`config.mk`:
```
export PLATFORM = asap7
export DESIGN_NAME = hazard_ctrl_flat
export DESIGN_NICKNAME = d
export VERILOG_FILES = /design/src/rtl/hazard_ctrl_pkg.sv /design/src/rtl/hazard_ctrl_if.sv /design/src/rtl/hazard_ctrl_sat_counter16.sv /design/src/rtl/hazard_ctrl.sv /design/src/flat_wrapper.sv
export SDC_FILE = /design/constraint.sdc
export NUM_CORES = 1
export LEC_CHECK = 0
export ABC_AREA = 1
export BUFFER_PORTS_ARGS = -buffer_cell BUFx2_ASAP7_75t_R
export CELL_PAD_IN_SITES_DETAIL_PLACEMENT = 1
export CELL_PAD_IN_SITES_GLOBAL_PLACEMENT = 1
export CORE_MARGIN = 2
export CORE_UTILIZATION = 44
export CORNER = BC
export DETAILED_ROUTE_END_ITERATION = 10
export HOLD_SLACK_MARGIN = 8.0
export PLACE_DENSITY = 0.91
export RECOVER_POWER = 100
export SETUP_SLACK_MARGIN = 2.0
export SYNTH_ARGS = -nofsm -noshare
export SYNTH_HDL_FRONTEND = slang
export SYNTH_SLANG_ARGS = --single-unit
```
`constraint.sdc`:
```
# times in ps, capacitances in fF
create_clock -name clk -period 370 [get_ports clk]
set_clock_uncertainty 5 [all_clocks]
set_input_delay 92.5 -clock clk [delete_from_list [all_inputs] [get_ports clk]]
set_output_delay 92.5 -clock clk [all_outputs]
set_load 0.5 [all_outputs]
```
`src/rtl/hazard_ctrl_pkg.sv`:
```
// Shared types and defaults for the pipeline hazard controller.
// Control vector bit order: {pc_write, ifid_write, idex_write, ifid_flush, idex_flush, exmem_bubble, fp_busy, halted}.
package hazard_ctrl_pkg;

  typedef enum logic [1:0] {
    RUN        = 2'd0,
    FP_WAIT    = 2'd1,
    HALT_DRAIN = 2'd2,
    HALTED     = 2'd3
  } state_e;

  localparam int FP_LATENCY_DFLT = 4;
  localparam int HALT_DRAIN_DFLT = 3;
  localparam int STALL_W         = 16;

  typedef struct packed {
    logic pc_write;
    logic ifid_write;
    logic idex_write;
    logic ifid_flush;
    logic idex_flush;
    logic exmem_bubble;
    logic fp_busy;
    logic halted;
  } hz_ctl_t;

  localparam hz_ctl_t CTL_RUN    = 8'b1110_0000;
  localparam hz_ctl_t CTL_FP     = 8'b0000_0110;
  // Load-use and halt-drain both hold PC/IF-ID and bubble ID/EX.
  localparam hz_ctl_t CTL_HOLD   = 8'b0010_1000;
  localparam hz_ctl_t CTL_HALTED = 8'b0000_0001;

endpackage

```
`src/rtl/hazard_ctrl_if.sv`:
```
// Pipeline-facing bundle of the hazard controller: ID/EX observations in, stage controls out.
interface hazard_ctrl_if;
  import hazard_ctrl_pkg::*;

  logic [3:0]         id_readReg1;
  logic [3:0]         id_readReg2;
  logic               id_use1;
  logic               id_use2;
  logic               id_halt;
  logic               ex_memread;
  logic [3:0]         ex_dest;
  logic               ex_fpc;
  logic               ex_branch_taken;
  logic               pc_write;
  logic               ifid_write;
  logic               idex_write;
  logic               ifid_flush;
  logic               idex_flush;
  logic               exmem_bubble;
  logic               fp_busy;
  logic               halted;
  logic [STALL_W-1:0] stall_count;

  modport master (
    output id_readReg1, id_readReg2, id_use1, id_use2, id_halt,
           ex_memread, ex_dest, ex_fpc, ex_branch_taken,
    input  pc_write, ifid_write, idex_write, ifid_flush, idex_flush,
           exmem_bubble, fp_busy, halted, stall_count
  );

  modport slave (
    input  id_readReg1, id_readReg2, id_use1, id_use2, id_halt,
           ex_memread, ex_dest, ex_fpc, ex_branch_taken,
    output pc_write, ifid_write, idex_write, ifid_flush, idex_flush,
           exmem_bubble, fp_busy, halted, stall_count
  );

endinterface

```
`src/rtl/hazard_ctrl_sat_counter16.sv`:
```
// 16-bit saturating event counter with synchronous clear.
module sat_counter16
  import hazard_ctrl_pkg::*;
(
  input  logic               clk,
  input  logic               rst_n,
  input  logic               clr,
  input  logic               inc,
  output logic [STALL_W-1:0] count
);

  logic [STALL_W-1:0] count_q, count_d;

  always_comb begin
    count_d = count_q;
    if (clr)
      count_d = '0;
    else if (inc && (count_q != {STALL_W{1'b1}}))
      count_d = count_q + 1'b1;
  end

  always_ff @(posedge clk or negedge rst_n) begin
    if (!rst_n) count_q <= '0;
    else        count_q <= count_d;
  end

  assign count = count_q;

endmodule

```
`src/rtl/hazard_ctrl.sv`:
```
// Hazard/sequencing controller: load-use, branch squash, multi-cycle FP occupancy of EX, halt drain.
// Outputs are Mealy on state/cnt/inputs and forced low while reset is asserted.
module hazard_ctrl #(
  parameter int FP_LATENCY = hazard_ctrl_pkg::FP_LATENCY_DFLT,
  parameter int HALT_DRAIN = hazard_ctrl_pkg::HALT_DRAIN_DFLT
) (
  input logic          clk,
  input logic          reset,
  hazard_ctrl_if.slave hz
);
  import hazard_ctrl_pkg::*;

  localparam logic [3:0] FP_CNT_INIT   = 4'((FP_LATENCY >= 2) ? FP_LATENCY - 2 : 0);
  localparam logic [3:0] HALT_CNT_INIT = 4'((HALT_DRAIN >= 1) ? HALT_DRAIN - 1 : 0);

  state_e             state_q, state_d;
  logic [3:0]         cnt_q, cnt_d;
  hz_ctl_t            ctl, ctl_o;
  logic               load_use;
  logic               stall_inc;
  logic [STALL_W-1:0] stall_cnt;

  assign load_use = hz.ex_memread &&
                    ((hz.id_use1 && (hz.ex_dest == hz.id_readReg1)) ||
                     (hz.id_use2 && (hz.ex_dest == hz.id_readReg2)));

  always_comb begin
    state_d = state_q;
    cnt_d   = cnt_q;
    ctl     = CTL_RUN;
    case (state_q)
      RUN: begin
        if (hz.ex_branch_taken) begin
          ctl.ifid_flush = 1'b1;
          ctl.idex_flush = 1'b1;
        end else if (hz.ex_fpc) begin
          // Single-cycle FP only flags occupancy; nothing else is evaluated.
          ctl.fp_busy = 1'b1;
          if (FP_LATENCY >= 2) begin
            ctl     = CTL_FP;
            state_d = FP_WAIT;
            cnt_d   = FP_CNT_INIT;
          end
        end else if (load_use) begin
          ctl = CTL_HOLD;
        end else if (hz.id_halt) begin
          ctl     = CTL_HOLD;
          state_d = hazard_ctrl_pkg::HALT_DRAIN;
          cnt_d   = HALT_CNT_INIT;
        end
      end
      FP_WAIT: begin
        if (cnt_q != 4'd0) begin
          ctl   = CTL_FP;
          cnt_d = cnt_q - 4'd1;
        end else begin
          ctl.fp_busy = 1'b1;
          state_d     = RUN;
        end
      end
      hazard_ctrl_pkg::HALT_DRAIN: begin
        ctl = CTL_HOLD;
        if (cnt_q == 4'd0) state_d = HALTED;
        else               cnt_d   = cnt_q - 4'd1;
      end
      HALTED:  ctl     = CTL_HALTED;
      default: state_d = RUN;
    endcase
  end

  always_ff @(posedge clk or negedge reset) begin
    if (!reset) begin
      state_q <= RUN;
      cnt_q   <= 4'd0;
    end else begin
      state_q <= state_d;
      cnt_q   <= cnt_d;
    end
  end

  assign stall_inc = ((state_q == RUN) || (state_q == FP_WAIT)) && !ctl.pc_write;

  sat_counter16 u_stall_cnt (
    .clk   (clk),
    .rst_n (reset),
    .clr   (1'b0),
    .inc   (stall_inc),
    .count (stall_cnt)
  );

  assign ctl_o = reset ? ctl : hz_ctl_t'('0);

  assign hz.pc_write     = ctl_o.pc_write;
  assign hz.ifid_write   = ctl_o.ifid_write;
  assign hz.idex_write   = ctl_o.idex_write;
  assign hz.ifid_flush   = ctl_o.ifid_flush;
  assign hz.idex_flush   = ctl_o.idex_flush;
  assign hz.exmem_bubble = ctl_o.exmem_bubble;
  assign hz.fp_busy      = ctl_o.fp_busy;
  assign hz.halted       = ctl_o.halted;
  assign hz.stall_count  = stall_cnt;

endmodule

```
`src/flat_wrapper.sv`:
```
// flat-port wrapper written by rule: the top's interface ports become plain ports
module hazard_ctrl_flat import hazard_ctrl_pkg::*;
#(
  parameter int FP_LATENCY = hazard_ctrl_pkg::FP_LATENCY_DFLT,
  parameter int HALT_DRAIN = hazard_ctrl_pkg::HALT_DRAIN_DFLT
)
  (clk, reset, hz_id_readReg1, hz_id_readReg2, hz_id_use1, hz_id_use2, hz_id_halt, hz_ex_memread, hz_ex_dest, hz_ex_fpc, hz_ex_branch_taken, hz_pc_write, hz_ifid_write, hz_idex_write, hz_ifid_flush, hz_idex_flush, hz_exmem_bubble, hz_fp_busy, hz_halted, hz_stall_count);
  hazard_ctrl_if hz_i ();
  input logic clk;
  input logic reset;
  input wire logic [$bits(hz_i.id_readReg1)-1:0] hz_id_readReg1;
  input wire logic [$bits(hz_i.id_readReg2)-1:0] hz_id_readReg2;
  input wire logic [$bits(hz_i.id_use1)-1:0] hz_id_use1;
  input wire logic [$bits(hz_i.id_use2)-1:0] hz_id_use2;
  input wire logic [$bits(hz_i.id_halt)-1:0] hz_id_halt;
  input wire logic [$bits(hz_i.ex_memread)-1:0] hz_ex_memread;
  input wire logic [$bits(hz_i.ex_dest)-1:0] hz_ex_dest;
  input wire logic [$bits(hz_i.ex_fpc)-1:0] hz_ex_fpc;
  input wire logic [$bits(hz_i.ex_branch_taken)-1:0] hz_ex_branch_taken;
  output wire logic [$bits(hz_i.pc_write)-1:0] hz_pc_write;
  output wire logic [$bits(hz_i.ifid_write)-1:0] hz_ifid_write;
  output wire logic [$bits(hz_i.idex_write)-1:0] hz_idex_write;
  output wire logic [$bits(hz_i.ifid_flush)-1:0] hz_ifid_flush;
  output wire logic [$bits(hz_i.idex_flush)-1:0] hz_idex_flush;
  output wire logic [$bits(hz_i.exmem_bubble)-1:0] hz_exmem_bubble;
  output wire logic [$bits(hz_i.fp_busy)-1:0] hz_fp_busy;
  output wire logic [$bits(hz_i.halted)-1:0] hz_halted;
  output wire logic [$bits(hz_i.stall_count)-1:0] hz_stall_count;
  assign hz_i.id_readReg1 = hz_id_readReg1;
  assign hz_i.id_readReg2 = hz_id_readReg2;
  assign hz_i.id_use1 = hz_id_use1;
  assign hz_i.id_use2 = hz_id_use2;
  assign hz_i.id_halt = hz_id_halt;
  assign hz_i.ex_memread = hz_ex_memread;
  assign hz_i.ex_dest = hz_ex_dest;
  assign hz_i.ex_fpc = hz_ex_fpc;
  assign hz_i.ex_branch_taken = hz_ex_branch_taken;
  assign hz_pc_write = hz_i.pc_write;
  assign hz_ifid_write = hz_i.ifid_write;
  assign hz_idex_write = hz_i.idex_write;
  assign hz_ifid_flush = hz_i.ifid_flush;
  assign hz_idex_flush = hz_i.idex_flush;
  assign hz_exmem_bubble = hz_i.exmem_bubble;
  assign hz_fp_busy = hz_i.fp_busy;
  assign hz_halted = hz_i.halted;
  assign hz_stall_count = hz_i.stall_count;
  hazard_ctrl #(.FP_LATENCY(FP_LATENCY), .HALT_DRAIN(HALT_DRAIN)) u_core (.clk(clk), .reset(reset), .hz(hz_i));
endmodule
```
; After elaboration in Yosys (flattened, before gate mapping)
; Cells that the tools add are included.
[word_totals]
output_inout_bits = 24
mem_bits_ro = 0
latchBits = 0
ram_bits = 0
reg_bits = 22
input_bits = 20
word_cells = 55
n_memories = 0
[classes]
add_sub_neg = 2
muxes = 23
order_cmp = 0
n_eq_ne = 13
mul = 0
shifts = 0
bitwise_logic = 0
n_reduce_logical = 14
div_mod_pow = 0
[ops]
columns = op, n
row1 = $mux W8, 4
row2 = $pmux W8 S4, 1
row3 = $mux W4, 6
row4 = $add A16 B1 Y16 const B, 1
row5 = $ne A16 B16 Y1 const B, 1
row6 = $mux W2, 7
row7 = $pmux W4 S3, 1
row8 = $reduce_and A6 Y1, 2
row9 = $eq A4 B4 Y1, 2
row10 = $mux W3, 2
row11 = $mux W6, 1
row12 = $ne A2 B2 Y1 const B, 3
row13 = $ne A3 B3 Y1 const B, 2
row14 = $pmux W2 S3, 1
row15 = $logic_and A1 B1 Y1, 5
row16 = $eq A2 B2 Y1 const B, 2
row17 = $logic_not A4 Y1, 1
row18 = $ne A2 B1 Y1 const B, 2
row19 = $reduce_bool A4 Y1, 1
row20 = $sub A4 B1 Y4 const B, 1
row21 = $reduce_bool A3 Y1, 1
row22 = $eq A2 B1 Y1 const B, 1
row23 = $logic_not A2 Y1, 1
row24 = $logic_or A1 B1 Y1, 2
row25 = $logic_not A1 Y1, 1

; Logic depth before layout (Yosys ltp)
; Gate-level depths: netlist (run 1).
[depth]
word_depth = 11
depth_mapped = 10
ltp_nobuf = 10

; Modules after synthesis
; From an unflattened synthesis (run 1), not the netlist that was laid out.
[hier_totals]
hier_cells = 253
hier_area_um2 = 30.268
[modules_own_cells]
columns = module, instances, area_each_um2, seq_area_each_um2, cells_each
row1 = sat_counter16, 1, 17.860, 6.065, 145
row2 = hazard_ctrl, 1, 12.408, 2.274, 108

; Least setup slack after synthesis (run 1)
; OpenSTA, ideal clock, no wires.
[synth_path]
kind = input -> output
startpoint = in hz_id_readReg1[1]
endpoint = out hz_pc_write
cell_stages = 10
setup_slack_ps = 18.2
required_ps = 272.5
n_path_buf = 2
t_arrival_ps = 254.3
path_cell_list = XOR2x2 -> NOR2x1 -> NAND2x1 -> NOR2x1 -> OAI21x1 -> NAND2x1 -> OAI21x1 -> BUFx3 -> AND2x2 -> BUFx2
[synth_between]
elab_chain_cells = 9
[synth_lines]
columns = item, line
row1 = start: declaration, flat_wrapper.sv:11  ; input wire logic [$bits(hz_i.id_readReg1)-1:0] hz_id_readReg1;
row2 = $eq A4 B4 Y1, hazard_ctrl.sv:24  ; ((hz.id_use1 && (hz.ex_dest == hz.id_readReg1)) ||
row3 = $logic_and A1 B1 Y1, hazard_ctrl.sv:24
row4 = $logic_or A1 B1 Y1, hazard_ctrl.sv:24
row5 = $logic_and A1 B1 Y1, hazard_ctrl.sv:23  ; assign load_use = hz.ex_memread &&
row6 = $mux W8, hazard_ctrl.sv:44  ; end else if (load_use) begin
row7 = $mux W8, hazard_ctrl.sv:36  ; end else if (hz.ex_fpc) begin
row8 = $mux W3, hazard_ctrl.sv:33  ; if (hz.ex_branch_taken) begin
row9 = $pmux W8 S4, hazard_ctrl.sv:31  ; case (state_q)
row10 = $mux W8, hazard_ctrl.sv:91  ; assign ctl_o = reset ? ctl : hz_ctl_t'('0);
row11 = end: declaration, flat_wrapper.sv:20  ; output wire logic [$bits(hz_i.pc_write)-1:0] hz_pc_write;
; No other way between the ends.

; Final worst setup path (run 1)
[layout_path]
startpoint = in hz_ex_dest[2]
endpoint = out hz_pc_write
[layout_between]
elab_chain_cells = 9
elab_cells_between_ends = 11
classes_between = eq/ne: 2 / mux: 5 / reduce/logical: 4
[layout_lines]
columns = item, line
row1 = start: declaration, flat_wrapper.sv:17  ; input wire logic [$bits(hz_i.ex_dest)-1:0] hz_ex_dest;
row2 = $eq A4 B4 Y1 (on tied branches), "hazard_ctrl.sv:24, hazard_ctrl.sv:25"
row3 = $logic_and A1 B1 Y1 (on tied branches), "hazard_ctrl.sv:24, hazard_ctrl.sv:25"
row4 = $logic_or A1 B1 Y1 (*), hazard_ctrl.sv:24
row5 = $logic_and A1 B1 Y1 (*), hazard_ctrl.sv:23
row6 = $mux W8 (*), hazard_ctrl.sv:44
row7 = $mux W8 (*), hazard_ctrl.sv:36
row8 = $mux W3 (*), hazard_ctrl.sv:33
row9 = $pmux W8 S4 (*), hazard_ctrl.sv:31
row10 = $mux W8 (*), hazard_ctrl.sv:91
; Mark *: on every way between the ends. The rest lies on a longest branch, timed or not.

==> results of run 1 <==
==> worst register-to-register path, stage by stage, from the launching register on <==
cell and delay, ps:
DFFASRHQNx1 69, INVx2 23, NOR2x1 18, AND3x1 24, NOR2x1 14, INVx1 11, AOI21x1 10, NAND2x1 65
XOR2x2 44
==> layer usage <==
metal  vias to the layer above  global-route usage [%]  routed length (µm)
M7                           -                       0                   0
M6                           0                       0                   0
M5                           0                   1.299                  24
M4                          20                   2.614                  61
M3                          77                   9.919                 264
M2                        1050                   9.880                 192
M1                         770                       -                   -
==> report_power, final <==
| part | internal (µW) | switching, µW | total, µW |
|---|---|---|---|
| Sequential | 98.6 | 31.6 | 130 |
| Clock | 11.2 | 25.9 | 37.0 |
| Combinational | 132 | 212 | 343 |
| Total | 241 | 269 | 511 |
==> sequential cells by signal (all words and copies together) (netlist names) <==
register / flops
u_core.state_q: 2
u_core.cnt_q: 4
u_core.u_stall_cnt.count: 16
==> worst paths after layout <==
| check | startpoint | to | slack (ps) | cells past startpoint |
|---|---|---|---|---|
| setup reg to reg | u_core.state_q[1] | u_core.u_stall_cnt.count[0] | 78 | 8 |
| setup / recovery | hz_ex_dest[2] | hz_pc_write | 40 | 10 |
| min in group asynchronous | reset | u_core.u_stall_cnt.count[6] | 58 | 1 |
| hold / removal | u_core.u_stall_cnt.count[15] | u_core.u_stall_cnt.count[15] | 33 | 1 |
| max in group asynchronous | reset | u_core.u_stall_cnt.count[10] | 250 | 2 |
| hold reg to reg | u_core.u_stall_cnt.count[15] | u_core.u_stall_cnt.count[15] | 33 | 1 |
==> Yosys cell counts <==
library cell | number | area, µm²
NOR3x1 | 1 | 0.1604
INVx2 | 4 | 0.2333
AND2x2 | 5 | 0.4374
OA211x2 | 1 | 0.1166
XNOR2x2 | 3 | 0.4811
NAND3x1 | 9 | 1.443
BUFx6f | 2 | 0.2916
NAND2x1 | 18 | 1.575
INVx1 | 34 | 1.487
DFFASRHQNx1 | 22 | 8.340
OAI21x1 | 37 | 4.316
OA21x2 | 2 | 0.2041
AND3x1 | 8 | 0.6998
NOR2x2 | 3 | 0.4374
BUFx3 | 2 | 0.1750
TIEHIx1 | 1 | 0.04374
NAND2x2 | 2 | 0.2916
AO21x1 | 8 | 0.6998
BUFx2 | 1 | 0.07290
OR2x2 | 1 | 0.08748
XOR2x2 | 17 | 2.726
AOI21x1 | 8 | 0.9331
NOR2x1 | 21 | 1.837
NAND3x2 | 1 | 0.2916
==> through the flow <==
step,std cells,hold slack [ps],utilization (%)
finish,331,32.95,55.12
floorplan,232,30.83,-
global route,331,34.31,55.12
global placement,328,31.90,55.25
detailed placement,328,32.52,55.25
CTS,331,32.78,55.62
==> cell families (layout without fill, tap and decap cells) <==
family / after synthesis / in the layout / synth area share, %
simple gates: 69 / 69 / 26.52
compound gates: 56 / 56 / 22.90
buf+inv: 43 / 86 / 8.253
flops: 22 / 22 / 30.46
xor+xnor: 20 / 20 / 11.71
other cells: 1 / 22 / 0.1597
==> cell type report <==
class / instances / area, µm²
Tap cell: 56 / 1.633
Tie cell: 22 / 0.9623
Clock buffer: 3 / 0.2187
Inverter: 38 / 1.677
Timing Repair Buffer: 45 / 3.295
Multi-Input combinational cell: 145 / 16.50
Fill cell: 453 / 26.56
Sequential cell: 22 / 8.340
==> metrics.md, run 1 <==
| Metric | Value |
|---|---|
| Status | completed |
| Hold Vio Cnt, Final | 0 |
| Cts bufs inserted | 3 |
| Maximum vdd drop | 3333 µV |
| Total grt overflow | 0 |
| Setup crit start kind | primary input |
| Slew @ Worst Pin | 139.9 ps |
| Final Setup Violations | 0 |
| Relative slew slack | 56.27% |
| Drt total wl | 543 µm |
| Achievable Freq | 3033 MHz |
| CP peak stage delay | 25 ps |
| Crit-path cells | BUFx2, XOR2x2, NOR2x1, INVx1, NOR2x1, OAI21x1, NAND2x1, OAI21x1, AND2x2, BUFx2 |
| Share of post-route cells with drive strength above 1 | 29.09% |
| Final Worst Setup Slack | 40.33 ps |
| Initial Utilization | 46.26% |
| Final GP Congestion | 0.5342 |
| Commonest non-fill, non-tap cell in the layout | BUFx2 |
| PD cells | 15650 nW/µm² |
| Number of post-CTS setup repair buffers | 0 |
| CP Class | in2out |
| Die width | 11.89 µm |
| Post-Synthesis Cell Area | 27.38 µm² |
| Critical Path RT | 273 ps |
| Cell area after layout | 32.63 µm² |
| Leakage power | 0.01727 µW |
| DRT Pass-1 Iters | 2 |
| Antenna Nets Post-Route | 0 |
| Critical path's slowest cell | XOR2x2 |
| Sequential area share after synthesis | 30.46% |
| Hold_buf cts | 0 |
| Post-route DRC | 0 |
| Mapped Avg Cell Area | 0.1298 µm² |
| Routed via count | 1917 |
| CP delay by family, top | simple AND/OR/NAND/NOR gates |
| # diodes | 0 |
| Setup tns final | 0 ps |
| Post-layout min period | 329.7 ps |
| # rows | 28 |
| I/O Pins | 44 |
| CTS tree | done |
| Commonest cells after routing, fill and taps aside | BUFx2 (47), INVx1 (37), OAI21x1 (37) |
| DP Area | 32.70 µm² |
| Final Cycle Share | 89.10% |
| Area growth from synthesis to layout | 19.17% |
| Clock-pin slew on the worst setup and hold paths | 26 ps |
| Cell count after synthesis | 211 |
| HP Class | reg2reg |
| Clk buf depth | 2 |
| Worst skew pair latency | 34 ps |
| Power, Total | 510.7 µW |
| Port bufs | 43 |
| Yosys warnings | 1 |
| Crit path DAT | 232 ps |
| First-pass GRT wire length | 906 µm |
| CTS Root Cell | BUFx2 |
| WL per Instance | 1.640 µm |
| Maximum number of pins on one net before global-route repair | 22 |
| Final nets | 297 |
| CP endpoint kind | output port |
| MaxCap Viol Count | 0 |
| Dpl ws | 39.45 ps |
| Sink Count | 22 |
| Crit-path max FO | 3 |
| Die Span Y | 11.89 µm |
| RSZ-0062 raised after global routing | false |
| Post-CTS Resized | 0 |
| Yosys cell types | 24 |
| Yosys reg bits | 22 |
| Gr usage total | 4.870% |
| HPWL after detailed placement | 464.6 µm |
| H-tree depth | 1 |
| Crit path buffers/inverters | 3 |
| Vias in the first global route | 1934 |
| DRT iter0 DRCs | 58 |
| Core footprint | 59.19 µm² |
| Drt via density | 5.792 |
| Max Slew Vio Count | 0 |
| Die footprint | 141.3 µm² |
No activity file was read; power rests on OpenSTA's default activity.
==> run 2, diff against run 1 <==
--- a/config.mk
+++ b/config.mk
@@ -10,11 +10,12 @@
 export CELL_PAD_IN_SITES_DETAIL_PLACEMENT = 1
 export CELL_PAD_IN_SITES_GLOBAL_PLACEMENT = 1
 export CORE_MARGIN = 2
-export CORE_UTILIZATION = 44
+export CORE_UTILIZATION = 30
 export CORNER = BC
+export CTS_BUF_LIST = BUFx4_ASAP7_75t_R BUFx8_ASAP7_75t_R
 export DETAILED_ROUTE_END_ITERATION = 10
 export HOLD_SLACK_MARGIN = 8.0
-export PLACE_DENSITY = 0.91
+export PLACE_DENSITY = 0.7
 export RECOVER_POWER = 100
 export SETUP_SLACK_MARGIN = 2.0
 export SYNTH_ARGS = -nofsm -noshare
==> run 2 against run 1 <==
Net effect: clock power rose by 39%; global-route usage fell by 0.98 points; count of clock-buffer cells in the layout is the same; combinational power about the same; critical path depth shrank 3; setup slack got worse by 9.3 ps; sequential share of layout area down 0.33 points; sequential power hardly changed; critical path type is now reg2out; highest routed layer unchanged.
==> metrics.md, run 2 (synthesis gave the netlist of run 1 again) <==
| Metric | Value |
|---|---|
| Status | completed (unchanged) |
| Core footprint | 86.75 µm² (was 59.19 µm²) |
| HPWL after detailed placement | 481.9 µm (was 464.6 µm) |
| Commonest cells after routing, fill and taps aside | BUFx2 (44), INVx1 (38), OAI21x1 (37) (was BUFx2 (47), INVx1 (37), OAI21x1 (37)) |
| Maximum number of pins on one net before global-route repair | 20 (was 22) |
| Reg2Reg Launch Point | u_core.state_q[1] (unchanged) |
| Top cell by count, worst path | NOR2x1 |
| Port bufs | 43 (unchanged) |
| CP endpoint kind | output port (unchanged) |
| Initial Utilization | 31.56% (was 46.26%) |
| Hold_buf cts | 0 (unchanged) |
| MaxCap Viol Count | 0 (unchanged) |
| Max Slew Vio Count | 0 (unchanged) |
| FF-to-FF End | u_core.u_stall_cnt.count[0] (unchanged) |
| Post-route DRC | 0 (unchanged) |
| Crit path DAT | 241 ps (was 232 ps) |
| Clock-pin slew on the worst setup and hold paths | 18 ps (was 26 ps) |
| R2R depth | 8 (unchanged) |
| CP peak stage delay | 66 ps (was 25 ps) |
| Drt total wl | 577 µm (was 543 µm) |
| # rows | 34 (was 28) |
| Relative slew slack | 56.65% (was 56.27%) |
| CTS Root Cell | BUFx4 (was BUFx2) |
| Critical Path RT | 273 ps (about the same) |
| Final Cycle Share | 91.61% (was 89.10%) |
| Achievable Freq | 2950 MHz (was 3033 MHz) |
| Largest register FFs | 16 (unchanged) |
| Total grt overflow | 0 (unchanged) |
| Vias in the first global route | 1916 (was 1934) |
| CTS tree | done (unchanged) |
| HP Class | reg2reg (unchanged) |
| Sink Count | 22 (unchanged) |
| DRT iter0 DRCs | 24 (was 58) |
| Setup crit start kind | flip-flop (was primary input) |
| DP Area | 33.05 µm² (was 32.70 µm²) |
| PD cells | 15890 nW/µm² (was 15650 nW/µm²) |
| Cell area after layout | 33.05 µm² (was 32.63 µm²) |
| Gr usage total | 3.892% (was 4.870%) |
| Post-CTS Resized | 0 (unchanged) |
| Clk buf depth | 2 (unchanged) |
| Antenna Nets Post-Route | 0 (unchanged) |
| # diodes | 0 (unchanged) |
| Crit-path max FO | 8 (was 3) |
| First-pass GRT wire length | 933 µm (was 906 µm) |
| Hold path cells | 1 (unchanged) |
| Share of post-route cells with drive strength above 1 | 28.99% (was 29.09%) |
| DRT Pass-1 Iters | 2 (unchanged) |
| Cts bufs inserted | 3 (unchanged) |
| Die Span Y | 13.55 µm (was 11.89 µm) |
| Critical path's slowest cell | DFFASRHQNx1 (was XOR2x2) |
| Post-layout min period | 338.9 ps (was 329.7 ps) |
| Hold Path Origin | u_core.u_stall_cnt.count[15] (unchanged) |
| CP Class | reg2out (was in2out) |
| Number of post-CTS setup repair buffers | 0 (unchanged) |
| Worst skew pair latency | 41 ps (was 34 ps) |
| Final Worst Setup Slack | 31.06 ps (was 40.33 ps) |
| Final GP Congestion | 0.5159 (was 0.5342) |
| Hold Path End | u_core.u_stall_cnt.count[15] (unchanged) |
| R2r setup slk | 64 ps (was 78 ps) |
| Slew @ Worst Pin | 138.7 ps (was 139.9 ps) |
| WL per Instance | 1.677 µm (was 1.640 µm) |
| Area growth from synthesis to layout | 20.71% (was 19.17%) |
| H-tree depth | 1 (unchanged) |
| Maximum vdd drop | 3996 µV (was 3333 µV) |
| Commonest non-fill, non-tap cell in the layout | BUFx2 (unchanged) |
| Final nets | 297 (unchanged) |
| Final Setup Violations | 0 (unchanged) |
| Crit-path cells | INVx1, NOR2x1, AND3x1, NOR2x1, OAI21x1, AND2x2, BUFx2 (was BUFx2, XOR2x2, NOR2x1, INVx1, NOR2x1, OAI21x1, NAND2x1, OAI21x1, AND2x2, BUFx2) |
| Drt via density | 5.555 (was 5.792) |
| Leakage power | 0.01732 µW (was 0.01727 µW) |
| Dpl ws | 38.67 ps (was 39.45 ps) |
| RSZ-0062 raised after global routing | false (unchanged) |
| Hold Vio Cnt, Final | 0 (unchanged) |
| Die footprint | 183.7 µm² (was 141.3 µm²) |
| Routed via count | 1911 (was 1917) |
| Setup tns final | 0 ps (unchanged) |
| I/O Pins | 44 (unchanged) |
| Die width | 13.55 µm (was 11.89 µm) |
==> run 2: changes by cell type in the layout (fill, tap and decap cells not counted) <==
cell,previous run,this run
INVx2,1,0
BUFx2,47,44
INVx1,37,38
NAND3x2,1,0
BUFx4,0,3
NOR2x1,23,22
NOR2x2,1,2
INVx3,0,1
NAND3x1,9,10
==> run 2: worst max-delay path, delay by kind of cell, from the launching register on <==
| kind | cells | cell delay (ps) |
|---|---|---|
| AO/OA/AOI/OAI | 1 | 13 |
| buffers and inverters | 2 | 50 |
| flip-flops | 1 | 66 |
| AND/OR/NAND/NOR | 4 | 72 |
==> run 2: report_power, final <==
group          total (µW)  internal, µW  switching, µW
sequential            130          98.7           31.0
clock                51.4          21.0           30.3
combinational         344           132            213
==> run 2: how the worst max path moves through the flow <==
stage,cells after the start,slack [ps],from,to
finish,7,31,u_core.state_q[1],hz_ifid_write
detailed placement,10,39,hz_ex_dest[2],hz_ifid_write
floorplan,10,18,hz_id_readReg1[1],hz_pc_write
CTS,10,39,hz_ex_dest[2],hz_ifid_write
global placement,10,40,hz_ex_dest[2],hz_pc_write
global route,7,17,u_core.state_q[1],hz_pc_write
==> run 2: final cells by class <==
cell class | instances | area, µm²
Clock inverter | 1 | 0.07290
Timing Repair Buffer | 45 | 3.295
Clock buffer | 3 | 0.3062
Tie cell | 22 | 0.9623
Sequential cell | 22 | 8.340
Multi-Input combinational cell | 145 | 16.43
Inverter | 38 | 1.662
Tap cell | 68 | 1.983
Fill cell | 549 | 53.70
==> run 2: stage by stage <==
step,hold WS [ps],std cells,power (µW),utilization [%]
after floorplan,30.83,232,443.2,-
after global placement,31.77,340,486.7,38.10
after detailed placement,32.90,340,489.1,38.10
after CTS,32.97,344,540.1,38.54
after global routing,35.06,344,554.2,38.10
final,32.75,344,525.2,38.10
==> run 2: metal layers <==
metal	vias to the layer above	wire [µm]	global-route usage (%)
M1	772	-	-
M7	-	0	0
M6	0	0	0
M3	88	277	7.873
M2	1024	219	8.141
M5	0	29	1.006
M4	27	51	1.900
==> run 3, diff against run 2 <==
--- a/config.mk
+++ b/config.mk
@@ -15,7 +15,7 @@
 export CTS_BUF_LIST = BUFx4_ASAP7_75t_R BUFx8_ASAP7_75t_R
 export DETAILED_ROUTE_END_ITERATION = 10
 export HOLD_SLACK_MARGIN = 8.0
-export PLACE_DENSITY = 0.7
+export PLACE_DENSITY = 0.72
 export RECOVER_POWER = 100
 export SETUP_SLACK_MARGIN = 2.0
 export SYNTH_ARGS = -nofsm -noshare
==> constraint.sdc (replaced) <==
# times in ps, capacitances in fF
create_clock -name clk -period 299 [get_ports clk]
set_clock_uncertainty 5 [all_clocks]
set_input_delay 74.75 -clock clk [delete_from_list [all_inputs] [get_ports clk]]
set_output_delay 74.75 -clock clk [all_outputs]
set_load 0.5 [all_outputs]
==> run 3 against run 2 <==
Net effect: first-iteration DRC count decreased by 13%; non-clock buffer count increased by 5; critical path depth increased by 3; clock power increased by 25%; sequential share of layout area decreased by 0.75 points; core utilization increased by 1.2 points; combinational power increased by 31%; cell area increased by 3.0%; via count increased by 2.1%; register-to-register slack got worse by 45 ps; total power increased by 27%; sequential cell count unchanged; largest cell class unchanged; largest power group unchanged; highest routed layer unchanged.
==> metrics.md, run 3 (synthesis gave the netlist of run 1 again) <==
| Metric | Value |
|---|---|
| DRT iter0 DRCs | 21 (was 24) |
| Commonest cells after routing, fill and taps aside | BUFx2 (40), OAI21x1 (37), INVx1 (35) (was BUFx2 (44), INVx1 (38), OAI21x1 (37)) |
| Fin util | 39.26% (was 38.10%) |
| Achievable Freq | 3433 MHz |
| Antenna Nets Post-Route | 0 (unchanged) |
| # rows | 34 (unchanged) |
| CTS Root Cell | BUFx4 (unchanged) |
| Drt total wl | 580 µm (was 577 µm) |
| Crit-path max FO | 2 (was 8) |
| Die footprint | 183.7 µm² (unchanged) |
| MaxCap Viol Count | 0 (unchanged) |
| Final GP Congestion | 0.5379 (was 0.5159) |
| Setup crit start kind | primary input (was flip-flop) |
| Die Span Y | 13.55 µm (unchanged) |
| Max Slew Vio Count | 0 (unchanged) |
| H-tree depth | 1 (unchanged) |
| Final Cycle Share | 97.42% |
| Cells after DPL | 342 (was 340) |
| Leakage power | 0.01831 µW (was 0.01732 µW) |
| Cts bufs inserted | 3 (unchanged) |
| Gr usage total | 3.873% (was 3.892%) |
| Die width | 13.55 µm (unchanged) |
| Clock-pin slew on the worst setup and hold paths | 21 ps (was 18 ps) |
| CTS tree | done (unchanged) |
| Hold_buf cts | 0 (unchanged) |
| DRT Pass-1 Iters | 3 (was 2) |
| Drt via density | 5.590 (was 5.555) |
| Initial Utilization | 31.56% (unchanged) |
| Setup tns final | 0 ps (unchanged) |
| Sink Count | 22 (unchanged) |
| Core footprint | 86.75 µm² (unchanged) |
| CP Class | in2out (was reg2out) |
| Filler-free cell count of the finished design | 349 (was 344) |
| Commonest non-fill, non-tap cell in the layout | BUFx2 (unchanged) |
| First-pass GRT wire length | 923 µm (was 933 µm) |
| Slew @ Worst Pin | 111.7 ps (was 138.7 ps) |
| RSZ-0062 raised after global routing | false (unchanged) |
| Final nets | 302 (was 297) |
| Post-route DRC | 0 (unchanged) |
| Critical Path RT | 219 ps (was 273 ps) |
| Largest register FFs | 16 (unchanged) |
| Routed via count | 1951 (was 1911) |
| Maximum number of pins on one net before global-route repair | 19 (was 20) |
| Hold Vio Cnt, Final | 0 (unchanged) |
| Status | completed (unchanged) |
| CP endpoint kind | output port (unchanged) |
| Final Setup Violations | 0 (unchanged) |
| I/O Pins | 44 (unchanged) |
| PD cells | 19660 nW/µm² (was 15890 nW/µm²) |
| Area growth from synthesis to layout | 24.39% (was 20.71%) |
| Crit path DAT | 212 ps (was 241 ps) |
| Post-layout min period | 291.3 ps |
| Routed M4 length | 52 µm (was 51 µm) |
| Port bufs | 43 (unchanged) |
| Maximum vdd drop | 4941 µV (was 3996 µV) |
| # diodes | 0 (unchanged) |
| HP Class | in2async (was reg2reg) |
| HPWL after detailed placement | 480.5 µm (was 481.9 µm) |
| Vias in the first global route | 1903 (was 1916) |
| Hold slack | 31.83 ps (was 32.75 ps) |
| WL M2 | 220 µm (was 219 µm) |
| Clk buf depth | 2 (unchanged) |
| WL per Instance | 1.662 µm (was 1.677 µm) |
| Share of post-route cells with drive strength above 1 | 32.74% (was 28.99%) |
| Worst skew pair latency | 41 ps (about the same) |
| Relative slew slack | 65.10% (was 56.65%) |
| Total grt overflow | 0 (unchanged) |
| DR WL M3 | 274 µm (was 277 µm) |
-- run 3: area by class of cell --
type | instances | area [µm²]
multi-input cells | 145 | 16.72
repair buffers | 50 | 3.966
inverters | 38 | 1.706
tie cells | 22 | 0.9623
fillers | 577 | 52.69
clock buffers | 3 | 0.3062
flip-flops and latches | 22 | 8.340
clock inverters | 1 | 0.07290
well taps | 68 | 1.983
-- run 3: worst max-delay path, stage by stage --
cell and delay (ps):
BUFx2 11, XOR2x2 25, NOR2x2 9, NAND2x1 12
NOR2x1 11, OAI21x1 13, NAND2x1 11, OAI21x1 15
AND2x4 17, BUFx6f 11
-- run 3: what timing repair did --
item                                    CTS  global route
endpoints found under the setup margin    1             2
setup buffers                             0             3
resized for setup                         1            14
pin swaps                                 0            13
-- run 3: path summary, 6_finish.rpt --
path	slack, ps	depth (start not counted)	start	endpoint
worst min register to register	32	1	u_core.u_stall_cnt.count[15]	u_core.u_stall_cnt.count[15]
worst max register to register	19	9	u_core.u_stall_cnt.count[0]	u_core.u_stall_cnt.count[5]
max in group asynchronous	206	2	reset	u_core.u_stall_cnt.count[10]
min in group clk	32	1	u_core.u_stall_cnt.count[15]	u_core.u_stall_cnt.count[15]
worst min-delay path	32	1	reset	u_core.u_stall_cnt.count[6]
worst max-delay path	8	10	hz_id_readReg1[1]	hz_pc_write
-- run 3: through the flow --
stage / setup WS, ps / cell area [µm²] / power, µW
floorplan: -10.36 / 28.47 / 554.7
CTS: 4.360 / 33.80 / 683.9
global route: 0.7224 / 34.06 / 702.4
global placement: 7.282 / 33.40 / 615.8
detailed placement: 4.685 / 33.40 / 618.9
finish: 7.716 / 34.06 / 669.5
-- run 3: layer usage --
| layer | global-route usage (%) | share of wire [%] | vias to the layer above |
|---|---|---|---|
| M7 | 0 | 0 | - |
| M6 | 0 | 0 | 0 |
| M5 | 1.320 | 5.5 | 0 |
| M4 | 1.966 | 9.0 | 25 |
| M3 | 7.492 | 47 | 76 |
| M2 | 8.164 | 38 | 1068 |
| M1 | - | - | 782 |
-- run 3: power breakdown --
part	switching [µW]	internal [µW]	total, µW
logic	274	176	450
registers	33.6	122	156
clock network	38.0	26.1	64.1
total	346	324	670
